--- src/rtl/uart_pkg.sv ---
// Shared definitions for the FIFO-fed UART transmitter.
package uart_pkg;

  // Frame sequencer states.
  typedef enum logic [2:0] {
    ST_IDLE   = 3'd0,
    ST_START  = 3'd1,
    ST_DATA   = 3'd2,
    ST_PARITY = 3'd3,
    ST_STOP   = 3'd4
  } uart_state_e;

  // Default rclk cycles per serial bit.
  localparam int unsigned UART_CLKS_PER_BIT_DEFAULT = 16;

endpackage

--- src/rtl/uart_baud_tick.sv ---
// Bit-period counter: counts 0..CLKS_PER_BIT-1 while enabled and flags the
// last cycle of each bit. Cleared on the pop cycle so START is a full bit.
module uart_baud_tick
  import uart_pkg::*;
#(
  parameter int unsigned CLKS_PER_BIT = UART_CLKS_PER_BIT_DEFAULT
) (
  input  logic clk_i,
  input  logic rst_i,
  input  logic clear_i,
  input  logic en_i,
  output logic bit_done_o
);

  localparam int unsigned CNT_W = (CLKS_PER_BIT > 1) ? $clog2(CLKS_PER_BIT) : 1;
  localparam logic [CNT_W-1:0] CNT_MAX = CNT_W'(CLKS_PER_BIT - 1);

  logic [CNT_W-1:0] cnt_q;
  logic [CNT_W-1:0] cnt_d;

  // Next count: clear wins, otherwise advance and wrap at the bit boundary.
  always_comb begin
    cnt_d = cnt_q;
    if (clear_i) begin
      cnt_d = {CNT_W{1'b0}};
    end else if (en_i) begin
      if (cnt_q == CNT_MAX) begin
        cnt_d = {CNT_W{1'b0}};
      end else begin
        cnt_d = cnt_q + CNT_W'(1);
      end
    end else begin
      cnt_d = cnt_q;
    end
  end

  // Counter register.
  always_ff @(posedge clk_i or posedge rst_i) begin
    if (rst_i) begin
      cnt_q <= {CNT_W{1'b0}};
    end else begin
      cnt_q <= cnt_d;
    end
  end

  assign bit_done_o = en_i & (cnt_q == CNT_MAX);

endmodule

--- src/rtl/fifo_uart_tx.sv ---
// FIFO read-side consumer: pops one word per frame from a first-word
// fall-through FIFO and sends it as start, LSB-first data, optional even
// parity, and stop. tx is driven from a register so the line never glitches.
module fifo_uart_tx
  import uart_pkg::*;
#(
  parameter int unsigned DATA_WIDTH   = 8,
  parameter int unsigned CLKS_PER_BIT = UART_CLKS_PER_BIT_DEFAULT,
  parameter bit          PARITY_EN    = 1'b0
) (
  input  logic                  rclk,
  input  logic                  r_rst,
  input  logic                  EMPTY,
  input  logic [DATA_WIDTH-1:0] RD_DATA,
  output logic                  r_inc,
  output logic                  tx,
  output logic                  busy
);

  localparam int unsigned IDX_W = (DATA_WIDTH > 1) ? $clog2(DATA_WIDTH) : 1;
  localparam logic [IDX_W-1:0] IDX_LAST = IDX_W'(DATA_WIDTH - 1);

  // Even parity: the bit that makes the total count of ones even.
  function automatic logic even_parity(input logic [DATA_WIDTH-1:0] word);
    return ^word;
  endfunction

  uart_state_e           state_q, state_d;
  logic [DATA_WIDTH-1:0] shift_q, shift_d;
  logic [IDX_W-1:0]      idx_q,   idx_d;
  logic                  par_q,   par_d;
  logic                  tx_q,    tx_d;
  logic                  pop;
  logic                  bit_done;

  // The pop strobe is combinational so the FIFO advances on the same edge
  // that captures the head word; reset suppresses it.
  assign pop = (state_q == ST_IDLE) & ~EMPTY & ~r_rst;

  uart_baud_tick #(
    .CLKS_PER_BIT (CLKS_PER_BIT)
  ) u_baud (
    .clk_i      (rclk),
    .rst_i      (r_rst),
    .clear_i    (pop),
    .en_i       (state_q != ST_IDLE),
    .bit_done_o (bit_done)
  );

  // Frame sequencing, shift register and parity capture; tx is derived from
  // the next state so the registered line lines up with the state.
  always_comb begin
    state_d = state_q;
    shift_d = shift_q;
    idx_d   = idx_q;
    par_d   = par_q;
    tx_d    = 1'b1;
    case (state_q)
      ST_IDLE: begin
        if (pop) begin
          shift_d = RD_DATA;
          par_d   = even_parity(RD_DATA);
          idx_d   = {IDX_W{1'b0}};
          state_d = ST_START;
        end else begin
          state_d = ST_IDLE;
        end
      end
      ST_START: begin
        if (bit_done) begin
          idx_d   = {IDX_W{1'b0}};
          state_d = ST_DATA;
        end else begin
          state_d = ST_START;
        end
      end
      ST_DATA: begin
        if (bit_done) begin
          shift_d = shift_q >> 1;
          if (idx_q == IDX_LAST) begin
            idx_d   = {IDX_W{1'b0}};
            state_d = PARITY_EN ? ST_PARITY : ST_STOP;
          end else begin
            idx_d   = idx_q + IDX_W'(1);
            state_d = ST_DATA;
          end
        end else begin
          state_d = ST_DATA;
        end
      end
      ST_PARITY: begin
        if (bit_done) begin
          state_d = ST_STOP;
        end else begin
          state_d = ST_PARITY;
        end
      end
      ST_STOP: begin
        if (bit_done) begin
          state_d = ST_IDLE;
        end else begin
          state_d = ST_STOP;
        end
      end
      default: begin
        state_d = ST_IDLE;
      end
    endcase

    case (state_d)
      ST_IDLE:   tx_d = 1'b1;
      ST_START:  tx_d = 1'b0;
      ST_DATA:   tx_d = shift_d[0];
      ST_PARITY: tx_d = par_d;
      ST_STOP:   tx_d = 1'b1;
      default:   tx_d = 1'b1;
    endcase
  end

  // State, datapath and line registers; reset drops any in-flight word.
  always_ff @(posedge rclk or posedge r_rst) begin
    if (r_rst) begin
      state_q <= ST_IDLE;
      shift_q <= {DATA_WIDTH{1'b0}};
      idx_q   <= {IDX_W{1'b0}};
      par_q   <= 1'b0;
      tx_q    <= 1'b1;
    end else begin
      state_q <= state_d;
      shift_q <= shift_d;
      idx_q   <= idx_d;
      par_q   <= par_d;
      tx_q    <= tx_d;
    end
  end

  assign r_inc = pop;
  assign tx    = tx_q;
  // The pop cycle already belongs to the frame, so it counts as busy.
  assign busy  = (state_q != ST_IDLE) | pop;

endmodule

--- config.mk ---
export PLATFORM = asap7
export DESIGN_NAME = fifo_uart_tx
export DESIGN_NICKNAME = d
export VERILOG_FILES = /design/src/rtl/uart_pkg.sv /design/src/rtl/uart_baud_tick.sv /design/src/rtl/fifo_uart_tx.sv
export SDC_FILE = /design/constraint.sdc
export NUM_CORES = 1
export LEC_CHECK = 0
export ABC_CLOCK_PERIOD_IN_PS = 270
export BUFFER_PORTS_ARGS = -buffer_cell BUFx2_ASAP7_75t_R
export CELL_PAD_IN_SITES_DETAIL_PLACEMENT = 0
export CELL_PAD_IN_SITES_GLOBAL_PLACEMENT = 2
export CORE_MARGIN = 2.5
export CORE_UTILIZATION = 35
export CORNER = TC
export DETAILED_ROUTE_END_ITERATION = 12
export PLACE_DENSITY_LB_ADDON = 0.1
export SLEW_MARGIN = 10
export SYNTH_ARGS = -nofsm -noshare
export SYNTH_HDL_FRONTEND = slang
export SYNTH_SLANG_ARGS = --single-unit
--- constraint.sdc ---
# times in ps, capacitances in fF
create_clock -name rclk -period 270 [get_ports rclk]
set_input_delay 27 -clock rclk [delete_from_list [all_inputs] [get_ports rclk]]
set_output_delay 27 -clock rclk [all_outputs]
set_load 0.5 [all_outputs]
# Word level (Yosys, flattened, before mapping)
# Cells that the tools add are included.
# totals
register_bits	20
input_bits	11
out_inout_bits	3
wordCells	56
# op_classes
add_sub_neg	2
n_eq_ne	12
mux	21
bitwise_logic	6
n_reduce_logical	8
# ops
op	count
$mux 3	8
$mux 8	2
$pmux 8 s2	1
$pmux 3 s5	1
$eq 3x2->1 const B	4
$mux 4	3
$pmux 3 s3	1
$reduce_xor 8->1	1
$eq 3x1->1 const B	2
$eq 3x3->1 const B	2
$ne 2x2->1 const B	3
$reduce_bool 3->1	2
$add 4x1->4 const B	1
$eq 4x4->1 const B	1
$reduce_and 4->1	1
$reduce_bool 2->1	2
$add 3x1->3 const B	1
$and 1x1->1	3
$logic_not 3->1	1
$mux 1	3
$pmux 1 s3	1
$reduce_and 3->1	1
$mux 2	1
$not 1->1	2
$or 1x1->1	1

# Depth between registers and ports, before layout
# Gate-level depths: netlist of run 1.
# logic_depth
word_depth	7
depth_mapped	6

# Cells and area by module
# Synthesis of run 1 repeated with hierarchy kept, for this count alone.
# hier_totals
cells_unflattened	131
area_unflattened_um2	18.619
# modules_own_cells
mod	instances	cells_each	area_each_um2
fifo_uart_tx	1	109	15.338
uart_baud_tick	1	22	3.280

# Worst setup path after synthesis of run 1
# OpenSTA, ideal clock, no wires.
# synth_timing
kind	reg2reg
start	register u_baud.cnt_q[0]
end	register tx_q (netlist: tx)
setup_time_ps	23.8
t_arrival_ps	255.2
required_ps	246.2
slack_ps	-9.0
path_stages_with_launch	6
n_path_buf	0
synth_period_minus_slack_ps	279.0
path_cell_list	DFFASRHQNx1 -> OR4x1 -> OR4x1 -> OA22x2 -> OA211x2 -> OAI21x1
# synth_between
elab_chain_cells	6
elab_cells_between_ends	13
# synth_rtl
item	line_no	text
start: declaration	uart_baud_tick.sv:18	logic [CNT_W-1:0] cnt_q;
start signal: assignment	uart_baud_tick.sv:40	cnt_q <= {CNT_W{1'b0}};
start signal: assignment	uart_baud_tick.sv:42	cnt_q <= cnt_d;
$eq 4x4->1 (*)	uart_baud_tick.sv:46	assign bit_done_o = en_i & (cnt_q == CNT_MAX);
$and 1x1->1 (*)	uart_baud_tick.sv:46	
$mux 3 (tied with other cells)	fifo_uart_tx.sv:92	if (bit_done) begin
$pmux 3 s5	fifo_uart_tx.sv:58	case (state_q)
$eq 3x2->1 / $eq 3x1->1 (equally long branches)	fifo_uart_tx.sv:110	case (state_d)
$pmux 1 s3 (*)	fifo_uart_tx.sv:110	
named net tx_d	fifo_uart_tx.sv:32	logic tx_q, tx_d;
end signal: assignment	fifo_uart_tx.sv:133	tx_q <= tx_d;
end: declaration	fifo_uart_tx.sv:32	
# The timed path passes the listed nets; every way through them passes the cells marked *. The select of a mux whose other input is x is not followed.
# A chain may end at the register's enable or synchronous reset.

# Worst setup path in the final report of run 1
# layout_timing
start	register state_q[1]
end	register tx_q (netlist: tx)
# layout_between
elab_chain_cells	7
elab_cells_between_ends	24
# layout_rtl
item	line_no	text
start: declaration	fifo_uart_tx.sv:28	uart_state_e state_q, state_d;
start signal: assignment	fifo_uart_tx.sv:129	state_q <= state_d;
$logic_not 3->1	fifo_uart_tx.sv:38, fifo_uart_tx.sv:58	
$and 1x1->1 (2 in a row)	fifo_uart_tx.sv:38	assign pop = (state_q == ST_IDLE) & ~EMPTY & ~r_rst;
$mux 1	fifo_uart_tx.sv:60	if (pop) begin
$pmux 3 s5	fifo_uart_tx.sv:58	
$eq 3x2->1 / $eq 3x1->1 (equally long branches)	fifo_uart_tx.sv:110	
$pmux 1 s3 (*)	fifo_uart_tx.sv:110	
named net tx_d	fifo_uart_tx.sv:32	
# Marked as above.

==> results of run 1 <==
## worst min path at each step
stage | end | depth (start not counted) | from
after floorplan | shift_q[7]$_DFFE_PP0P_ | 1 | RD_DATA[7]
after global placement | shift_q[0]$_DFF_PP0_ | 2 | r_rst
after detailed placement | shift_q[0]$_DFF_PP0_ | 2 | r_rst
after CTS | shift_q[1]$_DFFE_PP0P_ | 2 | RD_DATA[1]
after global routing | shift_q[6]$_DFFE_PP0P_ | 2 | RD_DATA[6]
final | shift_q[3]$_DFFE_PP0P_ | 2 | RD_DATA[3]
## flip-flops by register name, summed over array words and instances (netlist names)
name and count:
idx_q 3, par_q 1, shift_q 8, state_q 3
tx 1, u_baud.cnt_q 4
## cell type report
cell class	instances	area [µm²]
flip-flops and latches	20	7.58
repair buffers	35	2.86
fillers	259	22.0
multi-input cells	76	8.46
clock buffers	4	0.394
inverters	18	0.831
well taps	48	1.40
tie cells	20	0.875
## cell families after synthesis
logic type                count (synthesis)  synth area share [%]
DFF                                      20                  44.9
and+or+nand+nor                          37                  20.5
buffers and inverters                    19                  5.61
other                                     1                 0.259
AOI/OAI and AO/OA                        32                  22.1
xor gates and xnor gates                  7                  6.64
## layer usage
| metal | global-route usage, % | vias up | share of wire [%] |
|---|---|---|---|
| M7 | 0 | - | 0 |
| M6 | 0 | 0 | 0 |
| M5 | 1.46 | 0 | 6.2 |
| M4 | 1.09 | 12 | 5.3 |
| M3 | 5.09 | 39 | 45 |
| M2 | 6.89 | 704 | 43 |
| M1 | - | 495 | - |
## cells in the final DEF, fill, tap and decap left out, types with 3 or more instances in the layout
cell                     instances
OR2x2_ASAP7_75t_R                3
BUFx2_ASAP7_75t_R               19
OA21x2_ASAP7_75t_R               7
AO21x1_ASAP7_75t_R               7
NAND2x1_ASAP7_75t_R              5
OAI21x1_ASAP7_75t_R              4
INVx1_ASAP7_75t_R               16
XNOR2x2_ASAP7_75t_R              6
BUFx3_ASAP7_75t_R               18
DFFASRHQNx1_ASAP7_75t_R         20
NOR2x1_ASAP7_75t_R               9
OR3x1_ASAP7_75t_R                5
TIEHIx1_ASAP7_75t_R             20
AND2x2_ASAP7_75t_R               5
AO221x1_ASAP7_75t_R              8
## report_power, final
part           internal, mW  leakage, nW  switching, mW
Sequential            0.134         3.34         0.0269
Clock                0.0239        0.443         0.0267
Combinational         0.118         12.0         0.0930
Total                 0.276         15.8          0.147
## per-stage QoR
step           utilization [%]  worst slack (ps)
6_report                  50.4              2.86
3_5_place_dp              47.0            -0.161
3_3_place_gp              47.0              3.45
2_1_floorplan                -             -3.48
5_1_grt                   50.4             -1.40
4_1_cts                   49.1              1.72
## synth_stat cells
| cell | number | area, µm² |
|---|---|---|
| BUFx6f_ASAP7_75t_R | 1 | 0.146 |
| AND4x1_ASAP7_75t_R | 1 | 0.102 |
| NAND3x1_ASAP7_75t_R | 1 | 0.160 |
| AND2x4_ASAP7_75t_R | 1 | 0.146 |
| DFFASRHQNx1_ASAP7_75t_R | 20 | 7.58 |
| AO21x1_ASAP7_75t_R | 7 | 0.612 |
| NAND2x1_ASAP7_75t_R | 5 | 0.437 |
| OA211x2_ASAP7_75t_R | 2 | 0.233 |
| INVx2_ASAP7_75t_R | 1 | 0.0583 |
| INVx1_ASAP7_75t_R | 17 | 0.744 |
| OA21x2_ASAP7_75t_R | 7 | 0.714 |
| NOR2x1_ASAP7_75t_R | 9 | 0.787 |
| OR5x1_ASAP7_75t_R | 2 | 0.233 |
| AO22x1_ASAP7_75t_R | 1 | 0.131 |
| AND3x1_ASAP7_75t_R | 2 | 0.175 |
| TIEHIx1_ASAP7_75t_R | 1 | 0.0437 |
| OR4x1_ASAP7_75t_R | 2 | 0.204 |
| OA22x2_ASAP7_75t_R | 2 | 0.292 |
| XNOR2x2_ASAP7_75t_R | 6 | 0.962 |
| AND2x2_ASAP7_75t_R | 5 | 0.437 |
| OR3x1_ASAP7_75t_R | 6 | 0.525 |
| AO221x1_ASAP7_75t_R | 8 | 1.17 |
| AOI21x1_ASAP7_75t_R | 1 | 0.117 |
| OAI21x1_ASAP7_75t_R | 4 | 0.467 |
| XOR2x2_ASAP7_75t_R | 1 | 0.160 |
| OR2x2_ASAP7_75t_R | 3 | 0.262 |
## critical path, delay by kind of cell, from the launching register on
kind,cells,cell delay (ps)
compound gates,2,40
buf+inv,3,80
simple gates,2,63
flops,1,78
## what timing repair did
action,CTS,global route
setup buffers,3,5
hold buffers,2,1
pin swaps,0,5
endpoints found under the setup margin,10,11
endpoints found under the hold margin,7,1
gates resized for setup,3,3
==> PnR_summary.wiki, run 1 <==
{| class="wikitable"
! Metric !! Value
|-
| Sum of M4 wire segment lengths after detailed routing || 18 µm
|-
| Total Wirelength || 337 µm
|-
| Cts bufs inserted || 3
|-
| Reg2reg path depth || 7
|-
| First-iteration detailed-routing DRC count || 54
|-
| Number of synthesis warnings || 1
|-
| Area of the core || 44.4 µm²
|-
| Total via count after detailed routing || 1250
|-
| Clock H-tree levels || 1
|-
| Final antenna-violating net count || 0
|-
| Clock latency of the later-clocked register in the worst-skew pair || 46 ps
|-
| Area enclosed by the die boundary || 143 µm²
|-
| Count of TritonRoute iterations in the first routing pass || 2
|-
| GRT Residual Overflow || 0
|-
| Element type at the critical path start || register
|-
| First-pass GRT wire length || 537 µm
|-
| Slew at the pin closest to its max-slew limit || 71.7 ps
|-
| Setup violators final || 0
|-
| # clock sinks || 20
|-
| Fraction of layout instances using a drive strength above 1 || 40.5%
|-
| Path class of the lowest-slack min-delay path || input pin to register
|-
| Number of diodes added for antenna fixing || 0
|-
| Post-route clock period utilization || 98.9%
|-
| Critical path's slowest cell || DFFASRHQNx1_ASAP7_75t_R
|-
| Synthesized netlist cell count || 116
|-
| Combined global-route utilization of all metal layers || 2.96%
|-
| Cell area after synthesis || 16.9 µm²
|-
| Number of vias per cell after detailed routing || 5.66
|-
| Die W || 11.9 µm
|-
| Die extent in y || 11.9 µm
|-
| Critical Path Sink Type || register
|-
| Total design power || 0.422 mW
|-
| Max FO, Critical Path || 10
|-
| Register area share after synthesis || 44.9%
|-
| Port-buffer cells || 13
|-
| Static Leakage || 15.8 nW
|-
| Number of pins exceeding their max-slew limit in the final report || 0
|-
| Number of global-route vias before repair || 1196
|-
| Clock slew at reported path FFs || 35 ps
|-
| Cell chain of the critical path || BUFx3 > BUFx3 > OR4x1 > BUFx4f > NAND2x1 > OA211x2 > OAI21x1
|-
| Aggregate negative setup slack || 0 ps
|-
| Unique cell type count in the Yosys netlist || 26
|-
| Total Nets Final || 185
|-
| Arrival @ worst endpoint || 310 ps
|-
| Final design area excluding fillers || 22.4 µm²
|-
| Final count of hold timing violations || 0
|-
| TritonCTS clock tree || built
|-
| Timing endpoint of the critical path || tx$_DFF_PP1_
|-
| Synthesized area per cell || 0.146 µm²
|-
| Power density over cell area || 18900 nW/µm²
|-
| RSZ-0062 raised after global routing || true
|-
| Critical path start-end classification || register to register
|-
| Post-route M2 wirelength || 146 µm
|-
| Reg2Reg Launch Point || state_q[1]$_DFF_PP0_
|-
| Max-cap violations || 0
|-
| Number of DRC violations after detailed routing || 0
|-
| Final cell count without fillers || 221
|-
| Worst max-slew margin expressed relative to the limit || 77.6%
|-
| Number of core rows || 24
|-
| Cell total after placement || 206
|-
| Worst hold slack after final layout || 3.80 ps
|-
| Post-DP Area || 20.9 µm²
|-
| Outcome || completed
|-
| Number of buffers on the longest clock path || 2
|-
| Endpoint of the lowest-slack register-to-register path || tx$_DFF_PP1_
|-
| Worst-case register-to-register setup slack || 3 ps
|-
| Peak supply drop || 3.23 mV
|-
| Tmin final || 267 ps
|-
| Critical path launch point || state_q[1]$_DFF_PP0_
|-
| Library cell appearing most often on the critical path || BUFx3_ASAP7_75t_R
|-
| Yosys reg bits || 20
|-
| Maximum operating frequency || 3.74 GHz
|-
| Routed length on M3 || 151 µm
|-
| Initial standard-cell utilization of the core || 38.0%
|-
| Detail Placement HPWL || 269 µm
|-
| Max incr delay on CP || 78 ps
|-
| Maximum number of pins on one net before global-route repair || 14
|-
| Clock Skew || 3.86 ps
|-
| Final estimated routing congestion in global placement || 0.513
|-
| Area growth from synthesis to final layout || 32.5%
|-
| Root buffer cell || BUFx2_ASAP7_75t_R
|-
| Data required time of the worst path || 313 ps
|-
| Top-Level Pins || 14
|-
| Mean routed wirelength per cell || 1.52 µm
|}
No activity file was read; power rests on OpenSTA's default activity.
==> run 2, diff against run 1 <==
--- a/config.mk
+++ b/config.mk
@@ -13,7 +13,9 @@
 export CORE_UTILIZATION = 35
 export CORNER = TC
 export DETAILED_ROUTE_END_ITERATION = 12
+export GPL_TIMING_DRIVEN = 0
 export PLACE_DENSITY_LB_ADDON = 0.1
+export RECOVER_POWER = 50
 export SLEW_MARGIN = 10
 export SYNTH_ARGS = -nofsm -noshare
 export SYNTH_HDL_FRONTEND = slang
==> run 2 against run 1 <==
  * Sequential share of layout area fell by 0.22 points
  * Clock power grew 2%
  * Flip-flop and latch count did not move
  * Largest cell class unchanged
  * Die area unchanged
  * Cell count is the same
  * Hold slack gained 1.1 ps
==> PnR_summary.wiki, run 2 (synthesized netlist as in run 1, its figures left out) <==
{| class="wikitable"
! Metric !! Value
|-
| Number of core rows || 24
|-
| Detail Placement HPWL || 246 µm
|-
| Root buffer cell || BUFx2_ASAP7_75t_R
|-
| Number of flip-flops under the largest register name || 8
|-
| Critical path start-end classification || register to register
|-
| TritonCTS clock tree || built
|-
| Static Leakage || 16.3 nW
|-
| Final estimated routing congestion in global placement || 0.493
|-
| Family of cells with the greatest summed delay on the critical path || compound AO/OA/AOI/OAI gates
|-
| Maximum number of pins on one net before global-route repair || 21
|-
| # clock sinks || 20
|-
| Total via count after detailed routing || 1252
|-
| Cts bufs inserted || 3
|-
| Clock H-tree levels || 1
|-
| Number of global-route vias before repair || 1198
|-
| Cell chain of the critical path || OR4x1 > BUFx6f > OA211x2 > OA21x2 > OA211x2 > OAI21x1
|-
| Clock slew at reported path FFs || 37 ps
|-
| First-iteration detailed-routing DRC count || 41
|-
| Final count of hold timing violations || 0
|-
| Largest register by flop count || shift_q
|-
| Hold path start || RD_DATA[4]
|-
| Die extent in y || 11.9 µm
|-
| Tmin final || 263 ps
|-
| Peak supply drop || 3.56 mV
|-
| Count of TritonRoute iterations in the first routing pass || 4
|-
| End-of-flow core utilization || 50.7%
|-
| Terminating pin of the worst hold path || shift_q[4]$_DFFE_PP0P_
|-
| Arrival @ worst endpoint || 297 ps
|-
| Reg2reg path depth || 6
|-
| Data required time of the worst path || 304 ps
|-
| Area growth from synthesis to final layout || 33.4%
|-
| Biggest regs || shift_q x8, u_baud.cnt_q x4
|-
| Initial standard-cell utilization of the core || 38.0%
|-
| Most used cells in the layout excluding fill and tap cells || BUFx2_ASAP7_75t_R (22), DFFASRHQNx1_ASAP7_75t_R (20), TIEHIx1_ASAP7_75t_R (20)
|-
| Post-route clock period utilization || 97.3%
|-
| Critical path's slowest cell || DFFASRHQNx1_ASAP7_75t_R
|-
| Combined global-route utilization of all metal layers || 3.05%
|-
| GRT Residual Overflow || 0
|-
| Maximum operating frequency || 3.81 GHz
|-
| Mean routed wirelength per cell || 1.53 µm
|-
| Max FO, Critical Path || 4
|-
| Worst max-slew margin expressed relative to the limit || 43.9%
|-
| RSZ-0062 raised after global routing || false
|-
| Outcome || completed
|-
| Crit path buffers/inverters || 1
|-
| Power density over cell area || 18600 nW/µm²
|-
| Max-cap violations || 0
|-
| Port-buffer cells || 13
|-
| Number of vias per cell after detailed routing || 5.67
|-
| Most common library cell in the layout ignoring fill and taps || BUFx2_ASAP7_75t_R
|-
| First-pass GRT wire length || 556 µm
|-
| Critical Path Sink Type || register
|-
| Hold-critical path depth || 2
|-
| Setup violators final || 0
|-
| Path class of the lowest-slack min-delay path || input pin to register
|-
| Worst-case setup slack after placement || -19.9 ps
|-
| Fraction of layout instances using a drive strength above 1 || 41.6%
|-
| Clock Skew || 5.08 ps
|-
| Library cell appearing most often on the critical path || OA211x2_ASAP7_75t_R
|-
| Total number of cells along the worst setup path || 6
|-
| Total Nets Final || 185
|-
| Endpoint of the lowest-slack register-to-register path || tx$_DFF_PP1_
|-
| Area of the core || 44.4 µm²
|-
| Number of buffers on the longest clock path || 2
|-
| Area enclosed by the die boundary || 143 µm²
|-
| Clock latency of the later-clocked register in the worst-skew pair || 48 ps
|-
| Number of diodes added for antenna fixing || 0
|-
| Die W || 11.9 µm
|-
| Worst-case register-to-register setup slack || 7 ps
|-
| Final setup margin || 7.33 ps
|-
| Number of pins exceeding their max-slew limit in the final report || 0
|-
| Count of filler cells inserted in the layout || 253
|-
| Number of DRC violations after detailed routing || 0
|-
| Element type at the critical path start || register
|-
| Top-Level Pins || 14
|-
| Reg2Reg Launch Point || u_baud.cnt_q[2]$_DFFE_PP0P_
|-
| Total Wirelength || 338 µm
|-
| Slew at the pin closest to its max-slew limit || 180 ps
|-
| Final antenna-violating net count || 0
|-
| Max incr delay on CP || 73 ps
|}
-- run 2: worst max path at each step --
stage	from	endpoint	slack, ps
2_1_floorplan	u_baud.cnt_q[0]$_DFFE_PP0P_	tx$_DFF_PP1_	-3
3_3_place_gp	u_baud.cnt_q[0]$_DFFE_PP0P_	tx$_DFF_PP1_	-19
3_5_place_dp	u_baud.cnt_q[0]$_DFFE_PP0P_	tx$_DFF_PP1_	-20
4_1_cts	state_q[0]$_DFF_PP0_	busy	0.9
5_1_grt	u_baud.cnt_q[2]$_DFFE_PP0P_	tx$_DFF_PP1_	0.2
6_report	u_baud.cnt_q[2]$_DFFE_PP0P_	tx$_DFF_PP1_	7
-- run 2: routing by layer --
| metal | wire, µm | track usage [%] | vias to the layer above |
|---|---|---|---|
| M6 | 0 | 0 | 0 |
| M2 | 128 | 5.95 | 685 |
| M3 | 160 | 6.00 | 60 |
| M5 | 23 | 1.40 | 0 |
| M7 | 0 | 0 | - |
| M1 | - | - | 495 |
| M4 | 26 | 1.57 | 12 |
-- run 2: area by class of cell --
| cell class | instances | area (µm²) | share of cell area (%) |
|---|---|---|---|
| tie cells | 20 | 0.875 | 3.88 |
| repair buffers | 34 | 2.81 | 12.5 |
| multi-input cells | 76 | 8.46 | 37.5 |
| plain buffers | 1 | 0.146 | 0.647 |
| flip-flops and latches | 20 | 7.58 | 33.6 |
| well taps | 48 | 1.40 | 6.21 |
| clock buffers | 4 | 0.394 | 1.75 |
| inverters | 18 | 0.875 | 3.88 |
-- run 2: repair_timing --
action	4_1_cts	5_1_grt
hold endpoints to repair	2	4
setup endpoints to repair	13	4
setup buffers	11	4
hold buffers	2	4
pin swaps	2	4
gates resized for setup	4	6
-- run 2: per-stage QoR --
stage | TNS, ps | cells | total power, mW | hold slack, ps | instance area, µm²
after floorplan | -3.48 | 135 | 0.307 | 35.8 | 17.7
after global placement | -71.3 | 196 | 0.331 | 55.2 | 20.1
after detailed placement | -72.8 | 196 | 0.333 | 56.3 | 20.1
after CTS | 0 | 213 | 0.414 | 0.0897 | 21.7
after global routing | 0 | 221 | 0.437 | 0.0266 | 22.5
final | 0 | 221 | 0.420 | 4.95 | 22.5
-- run 2: worst register-to-register path: stages (launching register included) --
cell and delay, ps:
DFFASRHQNx1_ASAP7_75t_R 73, OR4x1_ASAP7_75t_R 48, BUFx6f_ASAP7_75t_R 22, OA211x2_ASAP7_75t_R 31, OA21x2_ASAP7_75t_R 25, OA211x2_ASAP7_75t_R 38, OAI21x1_ASAP7_75t_R 13
-- run 2: where the power goes --
group | internal, mW | switching, mW
Sequential | 0.134 | 0.0266
Clock | 0.0239 | 0.0276
Combinational | 0.115 | 0.0928
==> run 3, diff against run 2 <==
--- a/config.mk
+++ b/config.mk
@@ -15,7 +15,7 @@
 export DETAILED_ROUTE_END_ITERATION = 12
 export GPL_TIMING_DRIVEN = 0
 export PLACE_DENSITY_LB_ADDON = 0.1
-export RECOVER_POWER = 50
+export RECOVER_POWER = 100
 export SLEW_MARGIN = 10
 export SYNTH_ARGS = -nofsm -noshare
 export SYNTH_HDL_FRONTEND = slang
==> run 3 against run 2 <==
  * Sequential share of layout area increased by 0.18 points
  * Worst setup slack worse by 1.5 ps
  * First-iteration DRC count up 32%
  * Global-route usage stayed put
  * Count of clock-buffer cells in the layout did not move
  * Register-to-register slack about the same
  * Non-clock buffer count unchanged
  * Sequential power hardly changed
  * Critical path type unchanged
  * Largest cell class unchanged
  * Largest power group unchanged
  * Highest routed layer unchanged
==> PnR_summary.wiki, run 3 (synthesized netlist as in run 1, its figures left out) <==
{| class="wikitable"
! Metric !! Value
|-
| Cell chain of the critical path || BUFx2 > OR5x1 > AO21x1 > AO21x1 > AO221x1
|-
| Final estimated routing congestion in global placement || 0.493
|-
| Clock Skew || 5.10 ps
|-
| Max FO, Critical Path || 4
|-
| Root buffer cell || BUFx2_ASAP7_75t_R
|-
| Area enclosed by the die boundary || 143 µm²
|-
| Sum of M4 wire segment lengths after detailed routing || 26 µm
|-
| Data required time of the worst path || 313 ps
|-
| Element type at the critical path start || register
|-
| Maximum number of pins on one net before global-route repair || 21
|-
| Combined global-route utilization of all metal layers || 3.05%
|-
| Worst max-slew margin expressed relative to the limit || 43.9%
|-
| GRT Residual Overflow || 0
|-
| Total Wirelength || 338 µm
|-
| # clock sinks || 20
|-
| Number of diodes added for antenna fixing || 0
|-
| Tmin final || 264 ps
|-
| Most used cells in the layout excluding fill and tap cells || BUFx2_ASAP7_75t_R (26), DFFASRHQNx1_ASAP7_75t_R (20), TIEHIx1_ASAP7_75t_R (20)
|-
| Number of global-route vias before repair || 1198
|-
| Final count of hold timing violations || 0
|-
| Post-route M2 wirelength || 128 µm
|-
| Number of DRC violations after detailed routing || 0
|-
| Most common library cell in the layout ignoring fill and taps || BUFx2_ASAP7_75t_R
|-
| End-of-flow core utilization || 50.5%
|-
| Arrival @ worst endpoint || 307 ps
|-
| Max incr delay on CP || 72 ps
|-
| Final antenna-violating net count || 0
|-
| Total Nets Final || 185
|-
| Clock latency of the later-clocked register in the worst-skew pair || 48 ps
|-
| Outcome || completed
|-
| RSZ-0062 raised after global routing || false
|-
| Die extent in y || 11.9 µm
|-
| Critical path start-end classification || register to register
|-
| First-pass GRT wire length || 556 µm
|-
| Crit path buffers/inverters || 1
|-
| Library cell appearing most often on the critical path || AO21x1_ASAP7_75t_R
|-
| First-iteration detailed-routing DRC count || 54
|-
| Number of buffers on the longest clock path || 2
|-
| Power density over cell area || 18600 nW/µm²
|-
| Peak supply drop || 3.54 mV
|-
| Clock slew at reported path FFs || 37 ps
|-
| Number of core rows || 24
|-
| Biggest regs || shift_q x8, u_baud.cnt_q x4
|-
| Area of the core || 44.4 µm²
|-
| Port-buffer cells || 13
|-
| Static Leakage || 16.0 nW
|-
| Number of vias per cell after detailed routing || 5.65
|-
| Worst-case setup slack after placement || -19.9 ps
|-
| Max-cap violations || 0
|-
| Area growth from synthesis to final layout || 32.7%
|-
| Final setup margin || 5.86 ps
|-
| Slew at the pin closest to its max-slew limit || 180 ps
|-
| Initial standard-cell utilization of the core || 38.0%
|-
| Critical path's slowest cell || DFFASRHQNx1_ASAP7_75t_R
|-
| Post-route clock period utilization || 97.8%
|-
| Total via count after detailed routing || 1249
|-
| Fraction of layout instances using a drive strength above 1 || 41.6%
|-
| Die W || 11.9 µm
|-
| Topmost layer with routed signal wires || M5
|-
| Cts bufs inserted || 3
|-
| Top-Level Pins || 14
|-
| Worst hold slack after final layout || 4.95 ps
|-
| Setup violators final || 0
|-
| Number of flip-flops under the largest register name || 8
|-
| TritonCTS clock tree || built
|-
| Number of pins exceeding their max-slew limit in the final report || 0
|-
| Count of TritonRoute iterations in the first routing pass || 4
|-
| Clock H-tree levels || 1
|-
| Aggregate negative setup slack || 0 ps
|-
| Path class of the lowest-slack min-delay path || input pin to register
|-
| Critical Path Sink Type || register
|-
| Mean routed wirelength per cell || 1.53 µm
|-
| Maximum operating frequency || 3.79 GHz
|-
| Family of cells with the greatest summed delay on the critical path || compound AO/OA/AOI/OAI gates
|-
| Routed length on M3 || 160 µm
|-
| Detail Placement HPWL || 246 µm
|-
| Largest register by flop count || shift_q
|}
## run 3: cell types whose count changed in the layout (fill, tap and decap cells not counted)
cell                before  now
AND2x4_ASAP7_75t_R       1    0
BUFx3_ASAP7_75t_R       13    9
BUFx2_ASAP7_75t_R       22   26
AND2x2_ASAP7_75t_R       5    6
## run 3: path summary, 6_finish.rpt
path,from,end,slack (ps),depth (start not counted)
worst max-delay path,u_baud.cnt_q[2]$_DFFE_PP0P_,idx_q[1]$_DFFE_PP0P_,6,5
worst min-delay path,RD_DATA[4],shift_q[4]$_DFFE_PP0P_,5,2
worst max register to register,u_baud.cnt_q[2]$_DFFE_PP0P_,idx_q[1]$_DFFE_PP0P_,6,5
worst min register to register,shift_q[0]$_DFF_PP0_,shift_q[0]$_DFF_PP0_,54,1
max in group asynchronous,r_rst,tx$_DFF_PP1_,171,2
min in group asynchronous,r_rst,u_baud.cnt_q[0]$_DFFE_PP0P_,23,2
## run 3: per-stage QoR
stage / total power, mW / cell area [µm²] / instances
3_5_place_dp: 0.333 / 20.1 / 196
6_report: 0.418 / 22.4 / 221
4_1_cts: 0.414 / 21.7 / 213
3_3_place_gp: 0.331 / 20.1 / 196
5_1_grt: 0.435 / 22.4 / 221
2_1_floorplan: 0.307 / 17.7 / 135
## run 3: timing repair
action,4_1_cts,5_1_grt
resized for setup,4,6
setup buffers,11,4
setup endpoints to repair,13,4
gates cloned,0,0
endpoints found under the hold margin,2,4
pin swaps,2,4
hold buffers,2,4
## run 3: final cells by class
class / instances / area [µm²]
Inverter: 18 / 0.875
Timing Repair Buffer: 34 / 2.76
Fill cell: 258 / 22.0
Multi-Input combinational cell: 76 / 8.40
Buffer: 1 / 0.146
Tie cell: 20 / 0.875
Sequential cell: 20 / 7.58
Clock buffer: 4 / 0.394
Tap cell: 48 / 1.40
## run 3: routing by layer
layer,GRT usage [%],up-vias
M1,-,495
M2,5.95,682
M3,6.00,60
M4,1.57,12
M5,1.40,0
M6,0,0
M7,0,-
## run 3: where the power goes
part | internal [mW] | leakage, nW | total, mW | switching [mW]
clock | 0.0239 | 0.443 | 0.0515 | 0.0276
combinational | 0.113 | 12.2 | 0.205 | 0.0925
sequential | 0.134 | 3.34 | 0.161 | 0.0265
